==> src/rtl/alu_divrem_pkg.sv <==
// Shared ALU definitions for the iterative divider: opcodes, FSM states and
// the two's-complement helper used for operand magnitudes and result signs.
package alu_divrem_pkg;

    localparam logic [4:0] OP_DIV  = 5'd20;
    localparam logic [4:0] OP_DIVU = 5'd21;
    localparam logic [4:0] OP_REM  = 5'd22;
    localparam logic [4:0] OP_REMU = 5'd23;

    typedef enum logic [1:0] {
        IDLE = 2'd0,
        RUN  = 2'd1,
        DONE = 2'd2
    } div_state_t;

    function automatic logic [31:0] twoscomp(input logic [31:0] val);
        return ~val + 32'd1;
    endfunction

    // Opcode bit 0 clear means signed, bit 1 set means remainder.
    function automatic logic is_div_op(input logic [4:0] op);
        return (op >= OP_DIV) && (op <= OP_REMU);
    endfunction

endpackage

==> src/rtl/alu_divrem_div_step.sv <==
// One restoring shift-subtract iteration: shifts {rem, quo} left by one and
// keeps the trial difference when it does not go negative.
module div_step #(
    parameter int W = 32
) (
    input  logic [W-1:0] rem_in,
    input  logic [W-1:0] quo_in,
    input  logic [W-1:0] divisor,
    output logic [W-1:0] rem_out,
    output logic [W-1:0] quo_out
);

    logic [W:0] shifted;
    logic       ge;

    always_comb begin
        shifted = {rem_in, quo_in[W-1]};
        // A set carry-out bit means the shifted remainder already exceeds any divisor.
        ge      = shifted[W] | (shifted[W-1:0] >= divisor);
        rem_out = shifted[W-1:0] - (ge ? divisor : {W{1'b0}});
        quo_out = {quo_in[W-2:0], ge};
    end

endmodule

==> src/rtl/alu_divrem.sv <==
// Iterative 32-bit DIV/DIVU/REM/REMU unit: one quotient bit per cycle on
// operand magnitudes, sign fix-up and result registration in DONE.
//
// state | meaning
// IDLE  | waiting for a divide opcode with dat_ready
// RUN   | 32 restoring steps, cnt_q counts 0..31
// DONE  | apply signs, register Div_out and flags, pulse Div_valid
module alu_divrem
    import alu_divrem_pkg::*;
#(
    parameter int XLEN = 32
) (
    input  logic            soc_clk,
    input  logic            reset,
    input  logic            dat_ready,
    input  logic [XLEN-1:0] ALU_dat1,
    input  logic [XLEN-1:0] ALU_dat2,
    input  logic [4:0]      decryptedOP,
    output logic [XLEN-1:0] Div_out,
    output logic            Div_valid,
    output logic            Div_busy,
    output logic            Div_zero,
    output logic            Div_divbyzero,
    output logic            Div_overflow
);

    div_state_t      state_q, state_d;
    logic [XLEN-1:0] rem_q, rem_d;
    logic [XLEN-1:0] quo_q, quo_d;
    logic [XLEN-1:0] dvs_q, dvs_d;
    logic [4:0]      cnt_q, cnt_d;
    logic            is_rem_q, is_rem_d;
    logic            qsign_q, qsign_d;
    logic            rsign_q, rsign_d;
    logic            dbz_q, dbz_d;
    logic            ovf_q, ovf_d;

    logic [XLEN-1:0] out_q, out_d;
    logic            valid_q, valid_d;
    logic            zero_q, zero_d;
    logic            divbyzero_q, divbyzero_d;
    logic            overflow_q, overflow_d;

    logic            accept;
    logic            op_signed;
    logic            sign1;
    logic            sign2;
    logic [XLEN-1:0] step_rem;
    logic [XLEN-1:0] step_quo;
    logic [XLEN-1:0] quo_fix;
    logic [XLEN-1:0] rem_fix;
    logic [XLEN-1:0] result;

    assign accept    = dat_ready && is_div_op(decryptedOP);
    assign op_signed = ~decryptedOP[0];
    assign sign1     = op_signed & ALU_dat1[XLEN-1];
    assign sign2     = op_signed & ALU_dat2[XLEN-1];

    div_step #(.W(XLEN)) u_div_step (
        .rem_in  (rem_q),
        .quo_in  (quo_q),
        .divisor (dvs_q),
        .rem_out (step_rem),
        .quo_out (step_quo)
    );

    // On divide by zero RUN is skipped, so quo_q still holds the dividend
    // magnitude and re-applying its sign recovers the original ALU_dat1.
    always_comb begin
        quo_fix = qsign_q ? twoscomp(quo_q) : quo_q;
        rem_fix = rsign_q ? twoscomp(rem_q) : rem_q;
        if (dbz_q) begin
            quo_fix = {XLEN{1'b1}};
            rem_fix = rsign_q ? twoscomp(quo_q) : quo_q;
        end
        result = is_rem_q ? rem_fix : quo_fix;
    end

    always_comb begin
        state_d     = state_q;
        rem_d       = rem_q;
        quo_d       = quo_q;
        dvs_d       = dvs_q;
        cnt_d       = cnt_q;
        is_rem_d    = is_rem_q;
        qsign_d     = qsign_q;
        rsign_d     = rsign_q;
        dbz_d       = dbz_q;
        ovf_d       = ovf_q;
        out_d       = out_q;
        valid_d     = 1'b0;
        zero_d      = zero_q;
        divbyzero_d = divbyzero_q;
        overflow_d  = overflow_q;

        case (state_q)
            IDLE: begin
                if (accept) begin
                    is_rem_d = decryptedOP[1];
                    qsign_d  = sign1 ^ sign2;
                    rsign_d  = sign1;
                    quo_d    = sign1 ? twoscomp(ALU_dat1) : ALU_dat1;
                    dvs_d    = sign2 ? twoscomp(ALU_dat2) : ALU_dat2;
                    rem_d    = '0;
                    cnt_d    = '0;
                    dbz_d    = (ALU_dat2 == '0);
                    ovf_d    = op_signed && (ALU_dat1 == {1'b1, {(XLEN-1){1'b0}}})
                                         && (ALU_dat2 == {XLEN{1'b1}});
                    state_d  = (ALU_dat2 == '0) ? DONE : RUN;
                end
            end
            RUN: begin
                rem_d = step_rem;
                quo_d = step_quo;
                cnt_d = cnt_q + 5'd1;
                if (cnt_q == 5'd31) begin
                    state_d = DONE;
                end
            end
            DONE: begin
                out_d       = result;
                zero_d      = (result == '0);
                divbyzero_d = dbz_q;
                overflow_d  = ovf_q;
                valid_d     = 1'b1;
                state_d     = IDLE;
            end
            default: state_d = IDLE;
        endcase
    end

    always_ff @(posedge soc_clk) begin
        if (reset) begin
            state_q     <= IDLE;
            rem_q       <= '0;
            quo_q       <= '0;
            dvs_q       <= '0;
            cnt_q       <= '0;
            is_rem_q    <= 1'b0;
            qsign_q     <= 1'b0;
            rsign_q     <= 1'b0;
            dbz_q       <= 1'b0;
            ovf_q       <= 1'b0;
            out_q       <= '0;
            valid_q     <= 1'b0;
            zero_q      <= 1'b0;
            divbyzero_q <= 1'b0;
            overflow_q  <= 1'b0;
        end else begin
            state_q     <= state_d;
            rem_q       <= rem_d;
            quo_q       <= quo_d;
            dvs_q       <= dvs_d;
            cnt_q       <= cnt_d;
            is_rem_q    <= is_rem_d;
            qsign_q     <= qsign_d;
            rsign_q     <= rsign_d;
            dbz_q       <= dbz_d;
            ovf_q       <= ovf_d;
            out_q       <= out_d;
            valid_q     <= valid_d;
            zero_q      <= zero_d;
            divbyzero_q <= divbyzero_d;
            overflow_q  <= overflow_d;
        end
    end

    assign Div_out       = out_q;
    assign Div_valid     = valid_q;
    assign Div_busy      = (state_q != IDLE);
    assign Div_zero      = zero_q;
    assign Div_divbyzero = divbyzero_q;
    assign Div_overflow  = overflow_q;

endmodule

==> config.mk <==
export PLATFORM = asap7
export DESIGN_NAME = alu_divrem
export DESIGN_NICKNAME = d
export VERILOG_FILES = /design/src/rtl/alu_divrem_pkg.sv /design/src/rtl/alu_divrem_div_step.sv /design/src/rtl/alu_divrem.sv
export SDC_FILE = /design/constraint.sdc
export NUM_CORES = 1
export LEC_CHECK = 0
export ABC_AREA = 1
export ABC_CLOCK_PERIOD_IN_PS = 770
export BUFFER_PORTS_ARGS = -buffer_cell BUFx2_ASAP7_75t_R
export CELL_PAD_IN_SITES_DETAIL_PLACEMENT = 1
export CELL_PAD_IN_SITES_GLOBAL_PLACEMENT = 2
export CORE_UTILIZATION = 36
export CORNER = BC
export DETAILED_ROUTE_END_ITERATION = 10
export PLACE_DENSITY = 0.76
export SKIP_CTS_REPAIR_TIMING = 1
export SLEW_MARGIN = 25
export SYNTH_ARGS = -nofsm -noshare
export SYNTH_HDL_FRONTEND = slang
export SYNTH_HIERARCHICAL = 1
export SYNTH_MINIMUM_KEEP_SIZE = 0
export SYNTH_SLANG_ARGS = --single-unit
==> constraint.sdc <==
# times in ps, capacitances in fF
create_clock -name soc_clk -period 770 [get_ports soc_clk]
set_input_delay 115.5 -clock soc_clk [delete_from_list [all_inputs] [get_ports soc_clk]]
set_output_delay 115.5 -clock soc_clk [all_outputs]
set_load 2 [all_outputs]
==> asap7_excerpts/config.mk <==
# Some lines of asap7/config.mk
# The design's config.mk overrides what is set with ?=.
export DONT_USE_CELLS          = *x1p*_ASAP7* *xp*_ASAP7*
export DONT_USE_CELLS          += SDF* ICG*
export PLACE_DENSITY ?= 0.60
export MIN_ROUTING_LAYER       ?= M2
export MIN_CLK_ROUTING_LAYER   ?= M4
export MAX_ROUTING_LAYER       ?= M7
==> asap7_excerpts/tech.lef <==
# Some lines of asap7/lef/asap7_tech_1x_201209.lef
LAYER M1
  TYPE ROUTING ;
  DIRECTION VERTICAL ;
  PITCH 0.036 ;
  WIDTH 0.018 ;
END M1
LAYER M2
  TYPE ROUTING ;
  DIRECTION HORIZONTAL ;
  WIDTH 0.018 ;
  PITCH 0.045 0.036 ;
END M2
LAYER M3
  TYPE ROUTING ;
  DIRECTION VERTICAL ;
  PITCH 0.036 ;
  WIDTH 0.018 ;
END M3
LAYER M4
  TYPE ROUTING ;
  DIRECTION HORIZONTAL ;
  PITCH 0.048 ;
  WIDTH 0.024 ;
END M4
LAYER M5
  TYPE ROUTING ;
  DIRECTION VERTICAL ;
  PITCH 0.048 ;
  WIDTH 0.024 ;
END M5
LAYER M6
  TYPE ROUTING ;
  DIRECTION HORIZONTAL ;
  PITCH 0.064 ;
  WIDTH 0.032 ;
END M6
LAYER M7
  TYPE ROUTING ;
  DIRECTION VERTICAL ;
  PITCH 0.064 ;
  WIDTH 0.032 ;
  TYPE ROUTING ;
  DIRECTION VERTICAL ;
END M7
# Some lines of asap7/lef/asap7sc7p5t_28_R_1x_220121a.lef
SITE asap7sc7p5t
  CLASS CORE ;
  SIZE 0.054 BY 0.270 ;
END asap7sc7p5t
==> asap7_excerpts/setRC.tcl <==
# Some lines of asap7/setRC.tcl
# Resistance in kohm and capacitance in fF, per um of wire. Final timing uses extracted values instead.
set_layer_rc -layer M2 -resistance 4.62311E-02 -capacitance 1.84542E-01
set_layer_rc -layer M3 -resistance 3.63251E-02 -capacitance 1.53955E-01
set_layer_rc -layer M4 -resistance 2.03083E-02 -capacitance 1.89434E-01
set_layer_rc -layer M5 -resistance 1.93005E-02 -capacitance 1.71593E-01
set_layer_rc -layer M6 -resistance 1.18619E-02 -capacitance 1.76146E-01
set_layer_rc -layer M7 -resistance 1.25311E-02 -capacitance 1.47030E-01
set_wire_rc -signal -resistance 3.23151E-02 -capacitance 1.73323E-01
set_wire_rc -clock -resistance 5.13971E-02 -capacitance 1.44549E-01
==> asap7_excerpts/cells.lib <==
/* Excerpt of the cell library that the flow read, with its values unchanged. It holds, for a
   selection of cell families, the type with the most instances after synthesis (run 1). Some cells
   of the worst setup path after synthesis (run 1) are included. Delay tables are given for some
   arcs of that path. Further tables are examples, with their first few index points only. Units and
   nominal conditions, the same in each file, are given once. Other cells, attributes and tables are
   omitted. */
/* asap7/lib/NLDM/asap7sc7p5t_AO_RVT_FF_nldm_211120.lib.gz */
library (asap7sc7p5t_AO_RVT_FF_nldm_211120) {
  delay_model : table_lookup;
  capacitive_load_unit (1,ff);
  leakage_power_unit : "1pW";
  time_unit : "1ps";
  voltage_unit : "1V";
  input_threshold_pct_fall : 50;
  input_threshold_pct_rise : 50;
  nom_temperature : 0;
  nom_voltage : 0.77;
  output_threshold_pct_fall : 50;
  output_threshold_pct_rise : 50;
  slew_lower_threshold_pct_fall : 10;
  slew_lower_threshold_pct_rise : 10;
  slew_upper_threshold_pct_fall : 90;
  slew_upper_threshold_pct_rise : 90;
  operating_conditions (PVT_0P77V_0C) {
    process : 1;
    temperature : 0;
    voltage : 0.77;
  }
  power_lut_template (power_template_7x7_x1) {
    variable_1 : input_transition_time;
    variable_2 : total_output_net_capacitance;
  }
  cell (AOI21x1_ASAP7_75t_R) {
    area : 0.11664;
    leakage_power () {
      value : 80.7926;
    }
    pin (Y) {
      direction : output;
      function : "(!A1 * !B) + (!A2 * !B)";
      internal_power () {
        related_pin : "B";
        when : "(!A1 * !A2)";
        rise_power (power_template_7x7_x1) {
          index_1 ("5, 10");
          index_2 ("0.36, 0.72");
          values ( \
            "0.3248, 0.329582", \
            "0.319334, 0.321987" \
          );
        }
      }
    }
    pin (A1) {
      direction : input;
      capacitance : 1.23979;
    }
    pin (A2) {
      direction : input;
      capacitance : 1.08977;
    }
    pin (B) {
      direction : input;
      capacitance : 1.24162;
    }
  }
}
/* asap7/lib/NLDM/asap7sc7p5t_INVBUF_RVT_FF_nldm_220122.lib.gz */
library (asap7sc7p5t_INVBUF_RVT_FF_nldm_211120) {
  lu_table_template (delay_template_7x7_x1) {
    variable_1 : input_net_transition;
    variable_2 : total_output_net_capacitance;
  }
  cell (INVx1_ASAP7_75t_R) {
    area : 0.04374;
    leakage_power () {
      value : 32.6162;
    }
    pin (Y) {
      direction : output;
      function : "!A";
      timing () {
        related_pin : "A";
        timing_sense : negative_unate;
        timing_type : combinational;
        cell_fall (delay_template_7x7_x1) {
          index_1 ("5, 10, 20, 40, 80, 160, 320");
          index_2 ("0.72, 1.44, 2.88, 5.76, 11.52, 23.04, 46.08");
          values ( \
            "4.69356, 6.37879, 9.72935, 16.3992, 29.7051, 56.2699, 109.458", \
            "5.91043, 7.93671, 11.3697, 17.9746, 31.2557, 57.8164, 110.967", \
            "7.4414, 10.1602, 14.3589, 21.2492, 34.4354, 61.0358, 114.182", \
            "9.35102, 13.0167, 18.6943, 27.2499, 40.9069, 67.4718, 120.526", \
            "11.6061, 16.525, 24.021, 35.6269, 53.035, 80.1167, 133.667", \
            "14.0438, 20.6049, 30.6629, 45.8437, 69.4384, 104.651, 159.314", \
            "15.9662, 24.7547, 38.2493, 58.9832, 90.5531, 137.12, 207.424" \
          );
        }
      }
    }
    pin (A) {
      direction : input;
      capacitance : 0.683716;
    }
  }
}
/* asap7/lib/NLDM/asap7sc7p5t_OA_RVT_FF_nldm_211120.lib.gz */
library (asap7sc7p5t_OA_RVT_FF_nldm_211120) {
  cell (OAI21x1_ASAP7_75t_R) {
    area : 0.11664;
    leakage_power () {
      value : 91.5746;
    }
    pin (Y) {
      direction : output;
      function : "(!A1 * !A2) + (!B)";
    }
    pin (A1) {
      direction : input;
      capacitance : 1.23921;
    }
    pin (A2) {
      direction : input;
      capacitance : 1.07892;
    }
    pin (B) {
      direction : input;
      capacitance : 1.37889;
    }
  }
}
/* asap7/lib/NLDM/asap7sc7p5t_SIMPLE_RVT_FF_nldm_211120.lib.gz */
library (asap7sc7p5t_SIMPLE_RVT_FF_nldm_250407) {
  lu_table_template (delay_template_7x7) {
    variable_1 : input_net_transition;
    variable_2 : total_output_net_capacitance;
  }
  power_lut_template (power_template_7x7) {
    variable_1 : input_transition_time;
    variable_2 : total_output_net_capacitance;
  }
  cell (NAND2x1_ASAP7_75t_R) {
    area : 0.08748;
    cell_leakage_power : 73.0228;
    leakage_power () {
      value : 73.0228;
    }
    pin (Y) {
      direction : output;
      function : "(!A) + (!B)";
      timing () {
        related_pin : "B";
        timing_sense : negative_unate;
        timing_type : combinational;
        cell_rise (delay_template_7x7) {
          index_1 ("5, 10, 20, 40, 80, 160, 320");
          index_2 ("0.72, 1.44, 2.88, 5.76, 11.52, 23.04, 46.08");
          values ( \
            "6.22961, 8.31209, 12.2772, 19.9626, 35.14, 65.3641, 125.764", \
            "7.80387, 9.91639, 13.8902, 21.6295, 36.8554, 67.1283, 127.512", \
            "10.0462, 12.84, 17.2648, 25.0184, 40.2995, 70.6058, 131.058", \
            "13.3297, 16.99, 22.7989, 31.8865, 47.2529, 77.6117, 138.115", \
            "18.2496, 23.0692, 30.6842, 42.7136, 61.0688, 91.7357, 152.261", \
            "25.8527, 32.0535, 42.1948, 58.0262, 82.2779, 119.461, 180.477", \
            "38.1517, 46.3585, 59.5284, 80.5217, 112.785, 161.697, 236.168" \
          );
        }
      }
      internal_power () {
        related_pin : "B";
        rise_power (power_template_7x7) {
          index_1 ("5, 10");
          index_2 ("0.72, 1.44, 2.88");
          values ( \
            "0.258992, 0.283162, 0.305277", \
            "0.236216, 0.257186, 0.281577" \
          );
        }
      }
    }
    pin (A) {
      direction : input;
      capacitance : 1.07898;
    }
    pin (B) {
      direction : input;
      capacitance : 1.08055;
    }
  }
  cell (NOR2x1_ASAP7_75t_R) {
    area : 0.08748;
    cell_leakage_power : 45.8729;
    leakage_power () {
      value : 45.8729;
    }
    pin (Y) {
      direction : output;
      function : "(!A * !B)";
    }
    pin (A) {
      direction : input;
      capacitance : 1.08944;
    }
    pin (B) {
      direction : input;
      capacitance : 1.10419;
    }
  }
}
/* asap7/lib/NLDM/asap7sc7p5t_SEQ_RVT_FF_nldm_220123.lib */
library (asap7sc7p5t_SEQ_RVT_FF_nldm_220123) {
  lu_table_template (delay_template_7x7) {
    variable_1 : input_net_transition;
    variable_2 : total_output_net_capacitance;
  }
  cell (DFFHQNx1_ASAP7_75t_R) {
    area : 0.2916;
    pin (QN) {
      direction : output;
      function : "IQN";
      timing () {
        related_pin : "CLK";
        timing_sense : non_unate;
        timing_type : rising_edge;
        cell_fall (delay_template_7x7) {
          index_1 ("5, 10, 20, 40, 80, 160, 320");
          index_2 ("0.72, 1.44, 2.88, 5.76, 11.52, 23.04, 46.08");
          values ( \
            "32.221, 35.789, 41.5655, 50.4255, 65.2031, 92.4605, 145.878", \
            "33.746, 37.3171, 43.095, 51.954, 66.7169, 93.9906, 147.409", \
            "36.461, 40.0331, 45.8049, 54.6668, 69.46, 96.7046, 150.123", \
            "40.3932, 43.9543, 49.7248, 58.5865, 73.3693, 100.627, 154.045", \
            "45.564, 49.1282, 54.8955, 63.7651, 78.5317, 105.809, 159.231", \
            "52.3004, 55.8437, 61.6145, 70.4879, 85.2735, 112.537, 165.966", \
            "60.604, 64.1543, 69.9242, 78.7897, 93.5819, 120.861, 174.31" \
          );
        }
      }
    }
    pin (CLK) {
      direction : input;
      capacitance : 0.52201;
    }
    pin (D) {
      direction : input;
      capacitance : 0.62135;
    }
    ff (IQN,IQNN) {
      clocked_on : "CLK";
      next_state : "!D";
    }
  }
}
# Yosys cells after proc, flatten, opt, wreduce, memory -nomap -nowiden
# Index checks and enable logic that the tools add are counted.
[word_totals] elab_cells=72 reg_bits=144 inputBits=72 output_inout_bits=37
[op_classes] addsub=6 n_reduce_logical=12 n_eq_ne=7 muxes=20 bitwise=9 n_lt_le_gt_ge=3
[ops] cell="$mux W32" n=11
[ops] cell="$add A32 B1 Y32 const B" n=4
[ops] cell="$not A32 Y32" n=4
[ops] cell="$pmux W32 S2" n=2
[ops] cell="$eq A32 B32 Y1 const B" n=2
[ops] cell="$logic_not A32 Y1" n=2
[ops] cell="$ge A32 B32 Y1" n=1
[ops] cell="$sub A32 B32 Y32" n=1
[ops] cell="$pmux W5 S2" n=1
[ops] cell="$mux W2" n=3
[ops] cell="$reduce_and A2 Y1" n=3
[ops] cell="$add A5 B1 Y5 const B" n=1
[ops] cell="$eq A5 B5 Y1 const B" n=1
[ops] cell="$ge A5 B5 Y1 const B" n=1
[ops] cell="$le A5 B5 Y1 const B" n=1
[ops] cell="$mux W5" n=1
[ops] cell="$logic_and A1 B1 Y1" n=4
[ops] cell="$ne A2 B2 Y1 const B" n=2
[ops] cell="$pmux W2 S2" n=1
[ops] cell="$reduce_bool A2 Y1" n=2
[ops] cell="$and A1 B1 Y1" n=2
[ops] cell="$eq A2 B1 Y1 const B" n=1
[ops] cell="$eq A2 B2 Y1 const B" n=1
[ops] cell="$logic_not A2 Y1" n=1
[ops] cell="4 further kinds" n=4

# Longest topological paths before layout
# Gate-level depths: netlist (run 1).
[logic_depth] depth_word=6 ltp_mapped=24 depth_no_buf=22

# By module
# Netlist (run 1), hierarchy kept.
[modules_own_cells] mod="alu_divrem" n_inst=1 cells_each=1606 area_each_um2=180.121 seq_area_each_um2=41.990
[modules_own_cells] mod="div_step" n_inst=1 cells_each=838 area_each_um2=83.733 seq_area_each_um2=0.000

# Worst setup path after synthesis (run 1)
# OpenSTA, ideal clock, no wires.
[synth_timing] kind="flip-flop to flip-flop" from="register rem_q[21]" to="register rem_q[19]" t_arrival_ps=388.5 stages_incl_launch_ff=20 setup_slack_ps=366.5 n_path_buf=1 t_required_ps=755.0 setup_time_ps=15.0 synth_period_minus_slack_ps=403.5 path_cell_list="DFFHQNx1 > INVx1 > XNOR2x2 > AND2x2 > NAND2x1 > NOR2x1 > NAND2x2 > AOI21x1 > BUFx6f > OAI21x1 > XOR2x2 > NAND2x2 > INVx1 > NAND2x1 > NOR2x1 > NOR2x1 > OAI21x1 > XOR2x2 > AO32x1 > AND2x2"
[synth_between] elab_chain_len=5
[synth_rtl] item="start, declared" line_no="alu_divrem.sv:28" source="logic [XLEN-1:0] rem_q, rem_d;"
[synth_rtl] item="start signal, assigned" line_no="alu_divrem.sv:151" source="rem_q <= rem_d;"
[synth_rtl] item="$ge A32 B32 Y1" line_no="alu_divrem_div_step.sv:19" source="ge = shifted[W] | (shifted[W-1:0] >= divisor);"
[synth_rtl] item="$or A1 B1 Y1" line_no="alu_divrem_div_step.sv:19"
[synth_rtl] item="$mux W32" line_no="alu_divrem_div_step.sv:20" source="rem_out = shifted[W-1:0] - (ge ? divisor : {W{1'b0}});"
[synth_rtl] item="$sub A32 B32 Y32" line_no="alu_divrem_div_step.sv:20"
[synth_rtl] item="net step_rem[19]" line_no="alu_divrem.sv:48" source="logic [XLEN-1:0] step_rem;"
[synth_rtl] item="$pmux W32 S2" line_no="alu_divrem.sv:96" source="case (state_q)"
# The timed path passes the listed nets, and every way through them passes these cells.
# A chain may end at the register's enable or synchronous reset.

# Worst setup path in the final report (run 1)
[layout_timing] from="register rem_q[23]" to="register rem_q[29]"
[layout_between] elab_chain_len=5
[layout_rtl] item="$ge A32 B32 Y1" line_no="alu_divrem_div_step.sv:19"
[layout_rtl] item="$or A1 B1 Y1" line_no="alu_divrem_div_step.sv:19"
[layout_rtl] item="$mux W32" line_no="alu_divrem_div_step.sv:20"
[layout_rtl] item="$sub A32 B32 Y32 *" line_no="alu_divrem_div_step.sv:20"
[layout_rtl] item="net step_rem[29]" line_no="alu_divrem.sv:48"
[layout_rtl] item="$pmux W32 S2 *" line_no="alu_divrem.sv:96"
# The timed path passes the listed nets; every way through them passes the cells marked *.

# Use of the excerpt's cells after synthesis (run 1)
[synth_cell_usage] cell="INVx1" n=349 area_um2=15.265
[synth_cell_usage] cell="NAND2x1" n=314 area_um2=27.469
[synth_cell_usage] cell="NOR2x1" n=245 area_um2=21.433
[synth_cell_usage] cell="AOI21x1" n=228 area_um2=26.594
[synth_cell_usage] cell="OAI21x1" n=213 area_um2=24.844
[synth_cell_usage] cell="DFFHQNx1" n=144 area_um2=41.990
[synth_cell_usage] cell="other types (38)" n=951 area_um2=106.259
[synth_cell_usage] cell="total" n=2444 area_um2=263.854

# Worst setup path after synthesis (run 1), arc by arc
# OpenSTA, ideal clock, no wires.
[synth_launch] kind="flip-flop to flip-flop" launch_clk_at_ps=0.0
[synth_arcs] cell="DFFHQNx1" arc="CLK->QN" edge_in_out="rise->fall" input_slew_ps=0.0 output_load_fF=4.23 cell_delay_ps=44.2
[synth_arcs] cell="INVx1" arc="A->Y" edge_in_out="fall->rise" input_slew_ps=31.1 output_load_fF=7.16 cell_delay_ps=31.2
[synth_arcs] cell="XNOR2x2" arc="A->Y" edge_in_out="rise->fall" input_slew_ps=47.2 output_load_fF=1.66 cell_delay_ps=32.7
[synth_arcs] cell="AND2x2" arc="B->Y" edge_in_out="fall->fall" input_slew_ps=9.9 output_load_fF=1.08 cell_delay_ps=15.0
[synth_arcs] cell="NAND2x1" arc="B->Y" edge_in_out="fall->rise" input_slew_ps=6.4 output_load_fF=1.74 cell_delay_ps=9.6
[synth_arcs] cell="NOR2x1" arc="A->Y" edge_in_out="rise->fall" input_slew_ps=15.9 output_load_fF=2.04 cell_delay_ps=13.4
[synth_arcs] cell="NAND2x2" arc="A->Y" edge_in_out="fall->rise" input_slew_ps=16.1 output_load_fF=3.00 cell_delay_ps=13.5
[synth_arcs] cell="AOI21x1" arc="B->Y" edge_in_out="rise->fall" input_slew_ps=15.9 output_load_fF=8.12 cell_delay_ps=21.9
[synth_arcs] cell="BUFx6f" arc="A->Y" edge_in_out="fall->fall" input_slew_ps=40.5 output_load_fF=10.79 cell_delay_ps=25.1
[synth_arcs] cell="OAI21x1" arc="A2->Y" edge_in_out="fall->rise" input_slew_ps=13.6 output_load_fF=4.12 cell_delay_ps=18.4
[synth_arcs] cell="XOR2x2" arc="A->Y" edge_in_out="rise->fall" input_slew_ps=30.2 output_load_fF=3.12 cell_delay_ps=29.2
[synth_arcs] cell="NAND2x2" arc="A->Y" edge_in_out="fall->rise" input_slew_ps=13.0 output_load_fF=4.08 cell_delay_ps=14.0
[synth_arcs] cell="INVx1" arc="A->Y" edge_in_out="rise->fall" input_slew_ps=18.3 output_load_fF=1.05 cell_delay_ps=8.4
[synth_arcs] cell="NAND2x1" arc="A->Y" edge_in_out="fall->rise" input_slew_ps=9.8 output_load_fF=4.34 cell_delay_ps=19.2
[synth_arcs] cell="NOR2x1" arc="A->Y" edge_in_out="rise->fall" input_slew_ps=31.0 output_load_fF=1.10 cell_delay_ps=13.9
[synth_arcs] cell="NOR2x1" arc="B->Y" edge_in_out="fall->rise" input_slew_ps=15.1 output_load_fF=2.46 cell_delay_ps=13.6
[synth_arcs] cell="OAI21x1" arc="B->Y" edge_in_out="rise->fall" input_slew_ps=19.1 output_load_fF=1.00 cell_delay_ps=10.3
[synth_arcs] cell="XOR2x2" arc="A->Y" edge_in_out="fall->rise" input_slew_ps=12.2 output_load_fF=0.52 cell_delay_ps=23.9
[synth_arcs] cell="AO32x1" arc="A3->Y" edge_in_out="rise->rise" input_slew_ps=6.4 output_load_fF=0.57 cell_delay_ps=16.8
[synth_arcs] cell="AND2x2" arc="A->Y" edge_in_out="rise->rise" input_slew_ps=10.1 output_load_fF=0.62 cell_delay_ps=14.2
[synth_path_end] t_arrival_ps=388.5 t_required_ps=755.0 setup_slack_ps=366.5

==> flow_summary.json, run 1 <==
{
  "route.m4.wl_um": 437,
  "netlist.area_leader.share_pct": 15.91,
  "rd_place_congestion": 0.6112,
  "ctsHtreeMaxLevel": 4,
  "detail-route-antenna-nets": 0,
  "grt_overflow": 0,
  "finalHoldWorstSlack_ps": 43.17,
  "route.vias.total": 20080,
  "actual_slew_at_the_worst_max_slew_pin_ps": 195.1,
  "post_route_setup_tns_ps": 0,
  "cts.path.max_buffers": 2,
  "p_sw_mw": 1.018,
  "diodes": 0,
  "synthTopCellsByCount": "INVx1_ASAP7_75t_R, NAND2x1_ASAP7_75t_R, NOR2x1_ASAP7_75t_R",
  "drc_errors": 0,
  "drt_iter0_markers": 278,
  "synth.area.top_cells": "DFFHQNx1_ASAP7_75t_R, NAND2x1_ASAP7_75t_R, AOI21x1_ASAP7_75t_R",
  "clk_latency_worst_skew_pair_ps": 64,
  "routedWlPerCell_um": 2.721,
  "top_level_ports": 109,
  "cts.clk_slew.worst_paths_ps": 11,
  "min-delay-path-class": "reg2reg",
  "place_hpwl_um": 6075,
  "critical_path_top_delay_cell": "NOR2x2_ASAP7_75t_R",
  "final_layout_size_suffix_gt1_share_pct": 27.46,
  "finalMaxSlewViolations": 0,
  "clock-root-buffer": "BUFx8_ASAP7_75t_R",
  "floorplan.initialDensity_pct": 36.56,
  "crit_path_start_kind": "register",
  "global_route.usage.total_pct": 10.43,
  "slowest_delay_ps": 62,
  "share_clk_of_total_power_pct": 18.6,
  "timing.rr.end": "rem_q[29]",
  "power_per_cell_area_nw_per_um2": 7284,
  "synthDominantAreaCellType": "DFFHQNx1_ASAP7_75t_R",
  "cp_data_arrival_time_ps": 574,
  "cts.sinks": 144,
  "worstRegToRegCells": 20,
  "ys_seq_elements": 144,
  "areaGrowthSynthToFinish_pct": 4.697,
  "peakVddDrop_mv": 2.827,
  "finalNonFillerCells": 2706,
  "swShare_pct": 50.57,
  "avgViaCountPerCell": 7.419,
  "cts_tree": "done",
  "final_nets": 2518,
  "first_pass_grt_wire_length_um": 11040,
  "via_count_of_the_first_global_routing_pass": 18550,
  "rsz0062_at_grt": "no",
  "ys_warn_count": 33,
  "post-synth-top-count-cell": "INVx1_ASAP7_75t_R",
  "dpl-instance-area_um2": 267.8,
  "setup.reg_to_reg.worst_slack_ps": 245,
  "core_um2": 721.7,
  "place.detailed.instances": 2670,
  "timing_worst_setup_path_type": "reg2reg",
  "numCtsBuffers": 17,
  "end_kind": "register",
  "internal_power_mw": 0.9944,
  "postSynth.asyncResetShare_pct": 0,
  "synthesis.area_per_instance_um2": 0.1080,
  "die_height_um": 29.07,
  "placementRows": 99,
  "crit_start": "rem_q[23]",
  "critical_path.max_fanout": 24,
  "synthCells": 2444,
  "buffer_ports.inserted": 108,
  "drt_pass1_iterations": 3,
  "final.min_clock_period_ps": 524.9,
  "drt-total-wl_um": 7364,
  "fin_skew_ps": 8.194,
  "route.layer.m2.wl_um": 3367,
  "synth_area_um2": 263.9,
  "highest-signal-layer": "M5",
  "die_area_um2": 845.2,
  "post_synth_num_cell_types": 44,
  "max_slew_margin_pct": 39.02,
  "achievable-frequency_mhz": 1905,
  "cp-endpoint": "rem_q[29]",
  "grt_max_degree": 71,
  "crit-reg2reg-launch": "rem_q[23]",
  "cell_leakage_power_nw": 199.3,
  "sequentialPowerShare_pct": 15.6,
  "layout.filler_cells": 4673,
  "finalHoldViolCount": 0,
  "ys_dominant_reg_cell": "DFFHQNx1_ASAP7_75t_R",
  "layout_worst_path_cycle_share_pct": 68.17,
  "fp.dieW_um": 29.07,
  "synth_seq_area_share_pct": 15.91,
  "maxCapViolations": 0,
  "worstPathRequired_ps": 819,
  "run_status": "finished, final reports clean",
  "synthesis.nets": 2516,
  "final_design_area_no_fill_um2": 276.2,
  "setup_viol": 0,
  "routed-wl-m3_um": 3467,
  "combPwrFrac_pct": 65.8,
  "crit_chain": "INVx1 -> NOR2x1 -> NOR2x1 -> NAND3x1 -> NOR2x2 -> INVx2 -> OAI21x1 -> BUFx3 -> NOR2x2 -> OAI21x1 -> OAI21x1 -> NOR2x1 -> NAND2x1 -> NOR2x1 -> NAND2x1 -> AOI21x1 -> OAI21x1 -> NAND2x1 -> AO32x1 -> AND2x2"
}
flip-flops by register name (all words and copies together) (netlist names):
name and count:
is_rem_q 1, dbz_q 1, Div_divbyzero 1, Div_out 32, qsign_q 1, Div_overflow 1
rem_q 32, state_q 2, ovf_q 1, cnt_q 5, quo_q 32, Div_zero 1
dvs_q 32, rsign_q 1, Div_valid 1
through the flow:
| stage | utilization (%) | setup WS (ps) | power (mW) |
|---|---|---|---|
| 3_5_place_dp | 37.11 | 254.0 | 1.641 |
| 2_1_floorplan | - | 366.5 | 1.499 |
| 4_1_cts | 38.07 | 250.8 | 2.015 |
| 3_3_place_gp | 37.11 | 257.2 | 1.630 |
| 5_1_grt | 38.28 | 224.4 | 2.083 |
| 6_report | 38.28 | 245.1 | 2.012 |
layer usage:
layer	global-route usage (%)	up-vias
M1	-	7840
M2	27.04	11410
M3	20.02	749
M4	2.020	77
M5	1.576	0
M6	0	0
M7	0	-
cell families (layout without fill, tap and decap cells):
family | count (synthesis) | in the layout | synth area share [%]
AO/OA/AOI/OAI | 786 | 786 | 32.77
flip-flops | 144 | 144 | 15.91
XOR/XNOR | 152 | 152 | 9.283
buffers and inverters | 526 | 540 | 11.28
AND/OR/NAND/NOR | 836 | 836 | 30.75
layout by cell type (no fill, tap or decap), types with 36 or more instances in the layout:
cell and instances:
INVx1_ASAP7_75t_R 348, NAND2x1_ASAP7_75t_R 314, NOR2x1_ASAP7_75t_R 245, AOI21x1_ASAP7_75t_R 228, OAI21x1_ASAP7_75t_R 213, OA21x2_ASAP7_75t_R 160
DFFHQNx1_ASAP7_75t_R 144, XOR2x2_ASAP7_75t_R 125, AO21x1_ASAP7_75t_R 124, BUFx2_ASAP7_75t_R 109, AND2x2_ASAP7_75t_R 91, NAND3x1_ASAP7_75t_R 37
AND3x1_ASAP7_75t_R 36
worst min-delay path by stage:
| stage | startpoint | endpoint | slack, ps | cells after the start |
|---|---|---|---|---|
| 2_1_floorplan | dvs_q[1] | dvs_q[1] | 41 | 1 |
| 3_3_place_gp | dvs_q[22] | dvs_q[22] | 43 | 1 |
| 3_5_place_dp | dvs_q[1] | dvs_q[1] | 43 | 1 |
| 4_1_cts | dvs_q[1] | dvs_q[1] | 43 | 1 |
| 5_1_grt | dvs_q[22] | dvs_q[22] | 46 | 1 |
| 6_report | dvs_q[1] | dvs_q[1] | 43 | 1 |
critical path, delay by kind of cell (launching register included):
kind,cells,cell delay [ps]
and+or+nand+nor,11,219
buffers and inverters,3,87
AOI/OAI and AO/OA,6,110
DFF,1,52
area by class of cell:
class	instances	area, um2	area share [%]
flip-flops and latches	144	41.99	15.20
multi-input cells	1774	192.1	69.54
clock buffers	21	5.963	2.159
repair buffers	132	11.08	4.011
inverters	377	16.94	6.133
clock inverters	10	0.9477	0.3431
well taps	248	7.232	2.618
power groups by stage:
stage	Sequential [mW]	Combinational [mW]	Clock, mW
2_1_floorplan	0.318	1.18	0
3_3_place_gp	0.322	1.31	0
3_5_place_dp	0.322	1.32	0
4_1_cts	0.314	1.32	0.381
5_1_grt	0.314	1.38	0.390
6_report	0.314	1.32	0.375
No activity file was read; power rests on OpenSTA's default activity.
==> inputs of run 2 (changes only) <==
ABC_CLOCK_PERIOD_IN_PS = 460   (was 770)
PLACE_DENSITY = 0.79   (was 0.76)
clock period = 460 ps   (was 770 ps; I/O delays follow)
==> run 2 against run 1 <==
Setup slack lost 220 ps. Die area is the same. Clock power grew 81%. Via count grew 1.8%. Count of clock-buffer cells in the layout grew 4. Final cell count grew 1.6%.
==> flow_summary.json, run 2 (synthesis results as in run 1) <==
{
  "drt-total-wl_um": 7476,
  "clock-root-buffer": "BUFx8_ASAP7_75t_R",
  "path_common_cell": "NAND2x1_ASAP7_75t_R",
  "mostFrequentLayoutCell": "INVx1_ASAP7_75t_R",
  "combPwrFrac_pct": 65.6,
  "share_clk_of_total_power_pct": 19.5,
  "cts.sinks": 144,
  "finalMaxSlewViolations": 0,
  "rsz0062_at_grt": "no",
  "clk_latency_worst_skew_pair_ps": 66,
  "layout.filler_cells": 4714,
  "post_route_setup_tns_ps": 0,
  "numCtsBuffers": 17,
  "setup_viol": 0,
  "dpl-instance-area_um2": 272.1,
  "drt_pass1_iterations": 4,
  "crit_start": "rem_q[12]",
  "rd_place_congestion": 0.6097,
  "slowest_delay_ps": 51,
  "final_design_area_no_fill_um2": 279.9,
  "peakVddDrop_mv": 3.783,
  "cp_data_arrival_time_ps": 494,
  "buffer_ports.inserted": 108,
  "worstPathRequired_ps": 515,
  "routedWlPerCell_um": 2.720,
  "diodes": 0,
  "power_per_cell_area_nw_per_um2": 12500,
  "detail-route-antenna-nets": 0,
  "cts.clk_slew.worst_paths_ps": 11,
  "post-layout-total-power_mw": 3.498,
  "end_kind": "register",
  "maxCapViolations": 0,
  "avgViaCountPerCell": 7.437,
  "crit_chain": "INVx1 -> INVx2 -> NAND2x1 -> NAND2x1 -> NOR2x1 -> NAND2x2 -> NOR2x1 -> NAND2x1 -> AOI21x1 -> BUFx3 -> OAI21x1 -> XOR2x2 -> NOR2x1 -> BUFx3 -> NAND2x1 -> NOR2x1 -> NAND2x1 -> AOI21x1 -> OAI21x1 -> NAND2x1 -> AO32x1 -> AND2x2",
  "place_hpwl_um": 6194,
  "final.min_clock_period_ps": 439.1,
  "timing.rr.end": "rem_q[27]",
  "setup.reg_to_reg.worst_slack_ps": 21,
  "areaGrowthSynthToFinish_pct": 6.084,
  "cp-endpoint": "rem_q[27]",
  "max_slew_margin_pct": 40.22,
  "core_um2": 721.7,
  "crit_path_start_kind": "register",
  "hold_path_depth": 3,
  "internal_power_mw": 1.767,
  "die_height_um": 29.07,
  "min-delay-path-class": "in2reg",
  "achievable-frequency_mhz": 2278,
  "fin_skew_ps": 8.974,
  "layout_worst_path_cycle_share_pct": 95.45,
  "grt_max_degree": 66,
  "finalHoldViolCount": 0,
  "ctsHtreeMaxLevel": 4,
  "actual_slew_at_the_worst_max_slew_pin_ps": 191.3,
  "drt_iter0_markers": 262,
  "cts.path.max_buffers": 2,
  "placementRows": 99,
  "drc_errors": 0,
  "critical_path.n_buffers_inverters": 4,
  "p_sw_mw": 1.730,
  "cell_leakage_power_nw": 203.4,
  "swShare_pct": 49.47,
  "critical_path.max_fanout": 13,
  "cts_tree": "done",
  "run_status": "finished, final reports clean",
  "floorplan.initialDensity_pct": 36.56,
  "global_route.usage.total_pct": 10.52,
  "critical_path.top_delay_family": "simple AND/OR/NAND/NOR gates",
  "route.vias.total": 20440,
  "crit-reg2reg-launch": "rem_q[12]",
  "first_pass_grt_wire_length_um": 11160,
  "top_level_ports": 109,
  "final_layout_size_suffix_gt1_share_pct": 28.71,
  "final_nets": 2560,
  "layout_common_cells": "INVx1_ASAP7_75t_R, NAND2x1_ASAP7_75t_R, NOR2x1_ASAP7_75t_R",
  "worstRegToRegCells": 22,
  "critical_path_top_delay_cell": "DFFHQNx1_ASAP7_75t_R",
  "via_count_of_the_first_global_routing_pass": 18910,
  "critical_path_depth": 22,
  "sequentialPowerShare_pct": 15.0,
  "timing_worst_setup_path_type": "reg2reg",
  "grt_overflow": 0,
  "die_area_um2": 845.2,
  "fp.dieW_um": 29.07
}
==> run 2: cell count changes in the layout (fill, tap and decap cells not counted), sizes merged <==
cell     previous run  this run
INV               387       383
BUF               153       199
CKINVDC             0         1
==> run 2: power groups by stage <==
stage          clock (mW)  sequential [mW]  combinational [mW]
6_report            0.680            0.523                2.29
5_1_grt             0.704            0.524                2.39
4_1_cts             0.688            0.523                2.29
3_5_place_dp            0            0.537                2.29
3_3_place_gp            0            0.537                2.27
2_1_floorplan           0            0.532                1.98
==> run 2: per-layer routing <==
metal	GRT usage, %	up-vias	wire length [um]
M7	0	-	0
M6	0	0	3
M5	1.748	3	106
M4	2.572	96	598
M3	20.44	899	3524
M2	26.40	11520	3243
M1	-	7927	-
==> run 2: worst min path at each step <==
stage,from,endpoint,slack (ps)
4_1_cts,ALU_dat2[28],dvs_q[28],19
2_1_floorplan,dvs_q[1],dvs_q[1],41
6_report,ALU_dat2[28],dvs_q[28],23
3_3_place_gp,dvs_q[1],dvs_q[1],42
3_5_place_dp,dvs_q[1],dvs_q[1],43
5_1_grt,ALU_dat2[28],dvs_q[28],19
==> run 2: worst register-to-register path, delay by kind of cell (launching register included) <==
kind                      cells  stage delay, ps
AOI/OAI and AO/OA             5              90
xor gates and xnor gates      1              33
buffers and inverters         4              79
DFF                           1              51
and+or+nand+nor              12             181
==> run 2: layout make-up <==
cell class | instances | area (um2) | share of cell area (%)
multi-input cells | 1774 | 192.1 | 68.63
flip-flops and latches | 144 | 41.99 | 15.00
inverters | 377 | 16.94 | 6.053
repair buffers | 174 | 13.88 | 4.959
well taps | 248 | 7.232 | 2.584
clock buffers | 25 | 6.823 | 2.438
clock inverters | 7 | 0.9477 | 0.3386
==> run 2: per-stage QoR <==
step	hold WS, ps	util, %	setup WS (ps)	instances
after detailed placement	42.81	37.71	20.83	2717
after floorplan	40.65	-	56.47	2444
final	22.54	38.78	20.94	2749
after global placement	42.40	37.71	23.64	2717
after CTS	18.55	38.78	23.21	2749
after global routing	18.81	38.78	3.782	2749
==> inputs of run 3 (changes only) <==
MAX_ROUTING_LAYER = M5   (was unset)
REMOVE_ABC_BUFFERS = 1   (was unset)
==> run 3 against run 2 <==
Core utilization grew 0.067 points. Critical path depth is the same. Maximum frequency grew 0.74%. Die area is the same. Final cell count is essentially flat. Cell area grew 0.17%. Worst hold slack is essentially flat. Critical path type unchanged.
==> flow_summary.json, run 3 (synthesis results as in run 1) <==
{
  "final_design_area_no_fill_um2": 280.4,
  "buffer_ports.inserted": 108,
  "drt_iter0_markers": 229,
  "ctsHtreeMaxLevel": 4,
  "rsz0062_at_grt": "no",
  "final_layout_size_suffix_gt1_share_pct": 28.77,
  "cts.clk_slew.worst_paths_ps": 11,
  "cts.sinks": 144,
  "die_height_um": 29.07,
  "drt-total-wl_um": 7426,
  "fp.dieW_um": 29.07,
  "global_route.usage.total_pct": 13.60,
  "clock-root-buffer": "BUFx8_ASAP7_75t_R",
  "critical_path_top_delay_cell": "DFFHQNx1_ASAP7_75t_R",
  "rd_place_congestion": 0.7008,
  "power_per_cell_area_nw_per_um2": 12440,
  "floorplan.initialDensity_pct": 36.56,
  "die_area_um2": 845.2,
  "peakVddDrop_mv": 5.079,
  "avgViaCountPerCell": 7.358,
  "layout_common_cells": "INVx1_ASAP7_75t_R, NAND2x1_ASAP7_75t_R, NOR2x1_ASAP7_75t_R",
  "worstRegToRegCells": 22,
  "finalNonFillerCells": 2751,
  "worstPathRequired_ps": 511,
  "areaGrowthSynthToFinish_pct": 6.266,
  "cell_leakage_power_nw": 203.9,
  "top_level_ports": 109,
  "post-layout-total-power_mw": 3.489,
  "dpl-instance-area_um2": 272.4,
  "numCtsBuffers": 17,
  "max_slew_margin_pct": 30.48,
  "critical_path.top_delay_family": "simple AND/OR/NAND/NOR gates",
  "cts.path.max_buffers": 2,
  "pre_cts_slack_ps": 23.93,
  "actual_slew_at_the_worst_max_slew_pin_ps": 222.5,
  "critical_path.n_buffers_inverters": 4,
  "crit-reg2reg-launch": "rem_q[12]",
  "cp_data_arrival_time_ps": 487,
  "detail-route-antenna-nets": 0,
  "fin_skew_ps": 8.077,
  "placementRows": 99,
  "mostFrequentLayoutCell": "INVx1_ASAP7_75t_R",
  "slowest_delay_ps": 43,
  "via_count_of_the_first_global_routing_pass": 19280,
  "final_nets": 2562,
  "core_um2": 721.7,
  "clk_latency_worst_skew_pair_ps": 65,
  "path_common_cell": "NAND2x1_ASAP7_75t_R",
  "place_hpwl_um": 6110,
  "finalHoldViolCount": 0,
  "finalMaxSlewViolations": 0,
  "place.detailed.instances": 2719,
  "final.min_clock_period_ps": 435.8,
  "maxCapViolations": 0,
  "crit_chain": "INVx1 -> INVx2 -> NAND2x1 -> NAND2x1 -> NOR2x1 -> NAND2x2 -> OAI21x1 -> INVx1 -> AOI21x1 -> NOR2x2 -> BUFx6f -> OAI21x1 -> OAI21x1 -> NOR2x1 -> NAND2x1 -> NOR2x1 -> NAND2x1 -> AOI21x1 -> OAI21x1 -> NAND2x1 -> AO32x1 -> AND2x2",
  "run_status": "finished, final reports clean",
  "hold_path_startpoint": "ALU_dat2[28]",
  "cts_tree": "done",
  "layout_worst_path_cycle_share_pct": 94.75,
  "grt_max_degree": 67,
  "grt_overflow": 0,
  "setup_viol": 0,
  "first_pass_grt_wire_length_um": 11070,
  "achievable-frequency_mhz": 2294,
  "critical_path.max_fanout": 12,
  "routedWlPerCell_um": 2.699,
  "crit_start": "rem_q[12]",
  "drt_pass1_iterations": 4,
  "critical_path_depth": 22,
  "route.vias.total": 20240,
  "final_ws_setup_ps": 24.15,
  "drc_errors": 0,
  "min-delay-path-class": "in2reg",
  "crit_path_start_kind": "register",
  "hold_path_depth": 3,
  "timing_worst_setup_path_type": "reg2reg",
  "end_kind": "register",
  "diodes": 0
}
[run 3: stage by stage]
stage          TNS (ps)  hold slack, ps  util [%]
6_report              0           22.58     38.85
5_1_grt               0           18.17     38.85
4_1_cts               0           12.69     38.85
3_5_place_dp          0           42.91     37.74
3_3_place_gp          0           42.64     37.74
2_1_floorplan     -1167           40.30         -
[run 3: area by class of cell]
class / instances / area, um2
timing repair buffer: 176 / 14.11
clock inverter: 10 / 1.502
clock buffer: 22 / 6.517
fill: 4790 / 441.3
inverter: 377 / 16.94
multi-input combinational: 1774 / 192.1
tap: 248 / 7.232
sequential: 144 / 41.99
[run 3: power by group]
| group | total (mW) | switching (mW) | internal, mW |
|---|---|---|---|
| logic | 2.28 | 1.46 | 0.821 |
| registers | 0.522 | 0.0191 | 0.502 |
| clock network | 0.684 | 0.258 | 0.426 |
[run 3: metal layers]
layer  up-vias  routed length, um  share of wire, %  track usage (%)
M1        7932                  -                 -                -
M3         752               3690                50            21.63
M6           0                  0                 0                -
M5           0                134               1.8            1.948
M4         106                431               5.8            1.993
M7           -                  0                 0                -
M2       11450               3169                43            24.96
[run 3: worst register-to-register path, stage delays in order (launching register included)]
cell and delay, ps:
DFFHQNx1_ASAP7_75t_R 43, INVx1_ASAP7_75t_R 31, INVx2_ASAP7_75t_R 15, NAND2x1_ASAP7_75t_R 18, NAND2x1_ASAP7_75t_R 10, NOR2x1_ASAP7_75t_R 12, NAND2x2_ASAP7_75t_R 9, OAI21x1_ASAP7_75t_R 17
INVx1_ASAP7_75t_R 11, AOI21x1_ASAP7_75t_R 20, NOR2x2_ASAP7_75t_R 31, BUFx6f_ASAP7_75t_R 26, OAI21x1_ASAP7_75t_R 26, OAI21x1_ASAP7_75t_R 24, NOR2x1_ASAP7_75t_R 26, NAND2x1_ASAP7_75t_R 17
NOR2x1_ASAP7_75t_R 16, NAND2x1_ASAP7_75t_R 10, AOI21x1_ASAP7_75t_R 11, OAI21x1_ASAP7_75t_R 9, NAND2x1_ASAP7_75t_R 13, AO32x1_ASAP7_75t_R 19, AND2x2_ASAP7_75t_R 15
[run 3: path summary, 6_finish.rpt]
path	end	slack [ps]
setup / recovery	rem_q[29]	24
hold / removal	dvs_q[28]	23
hold reg to reg	dvs_q[1]	43
setup reg to reg	rem_q[29]	24
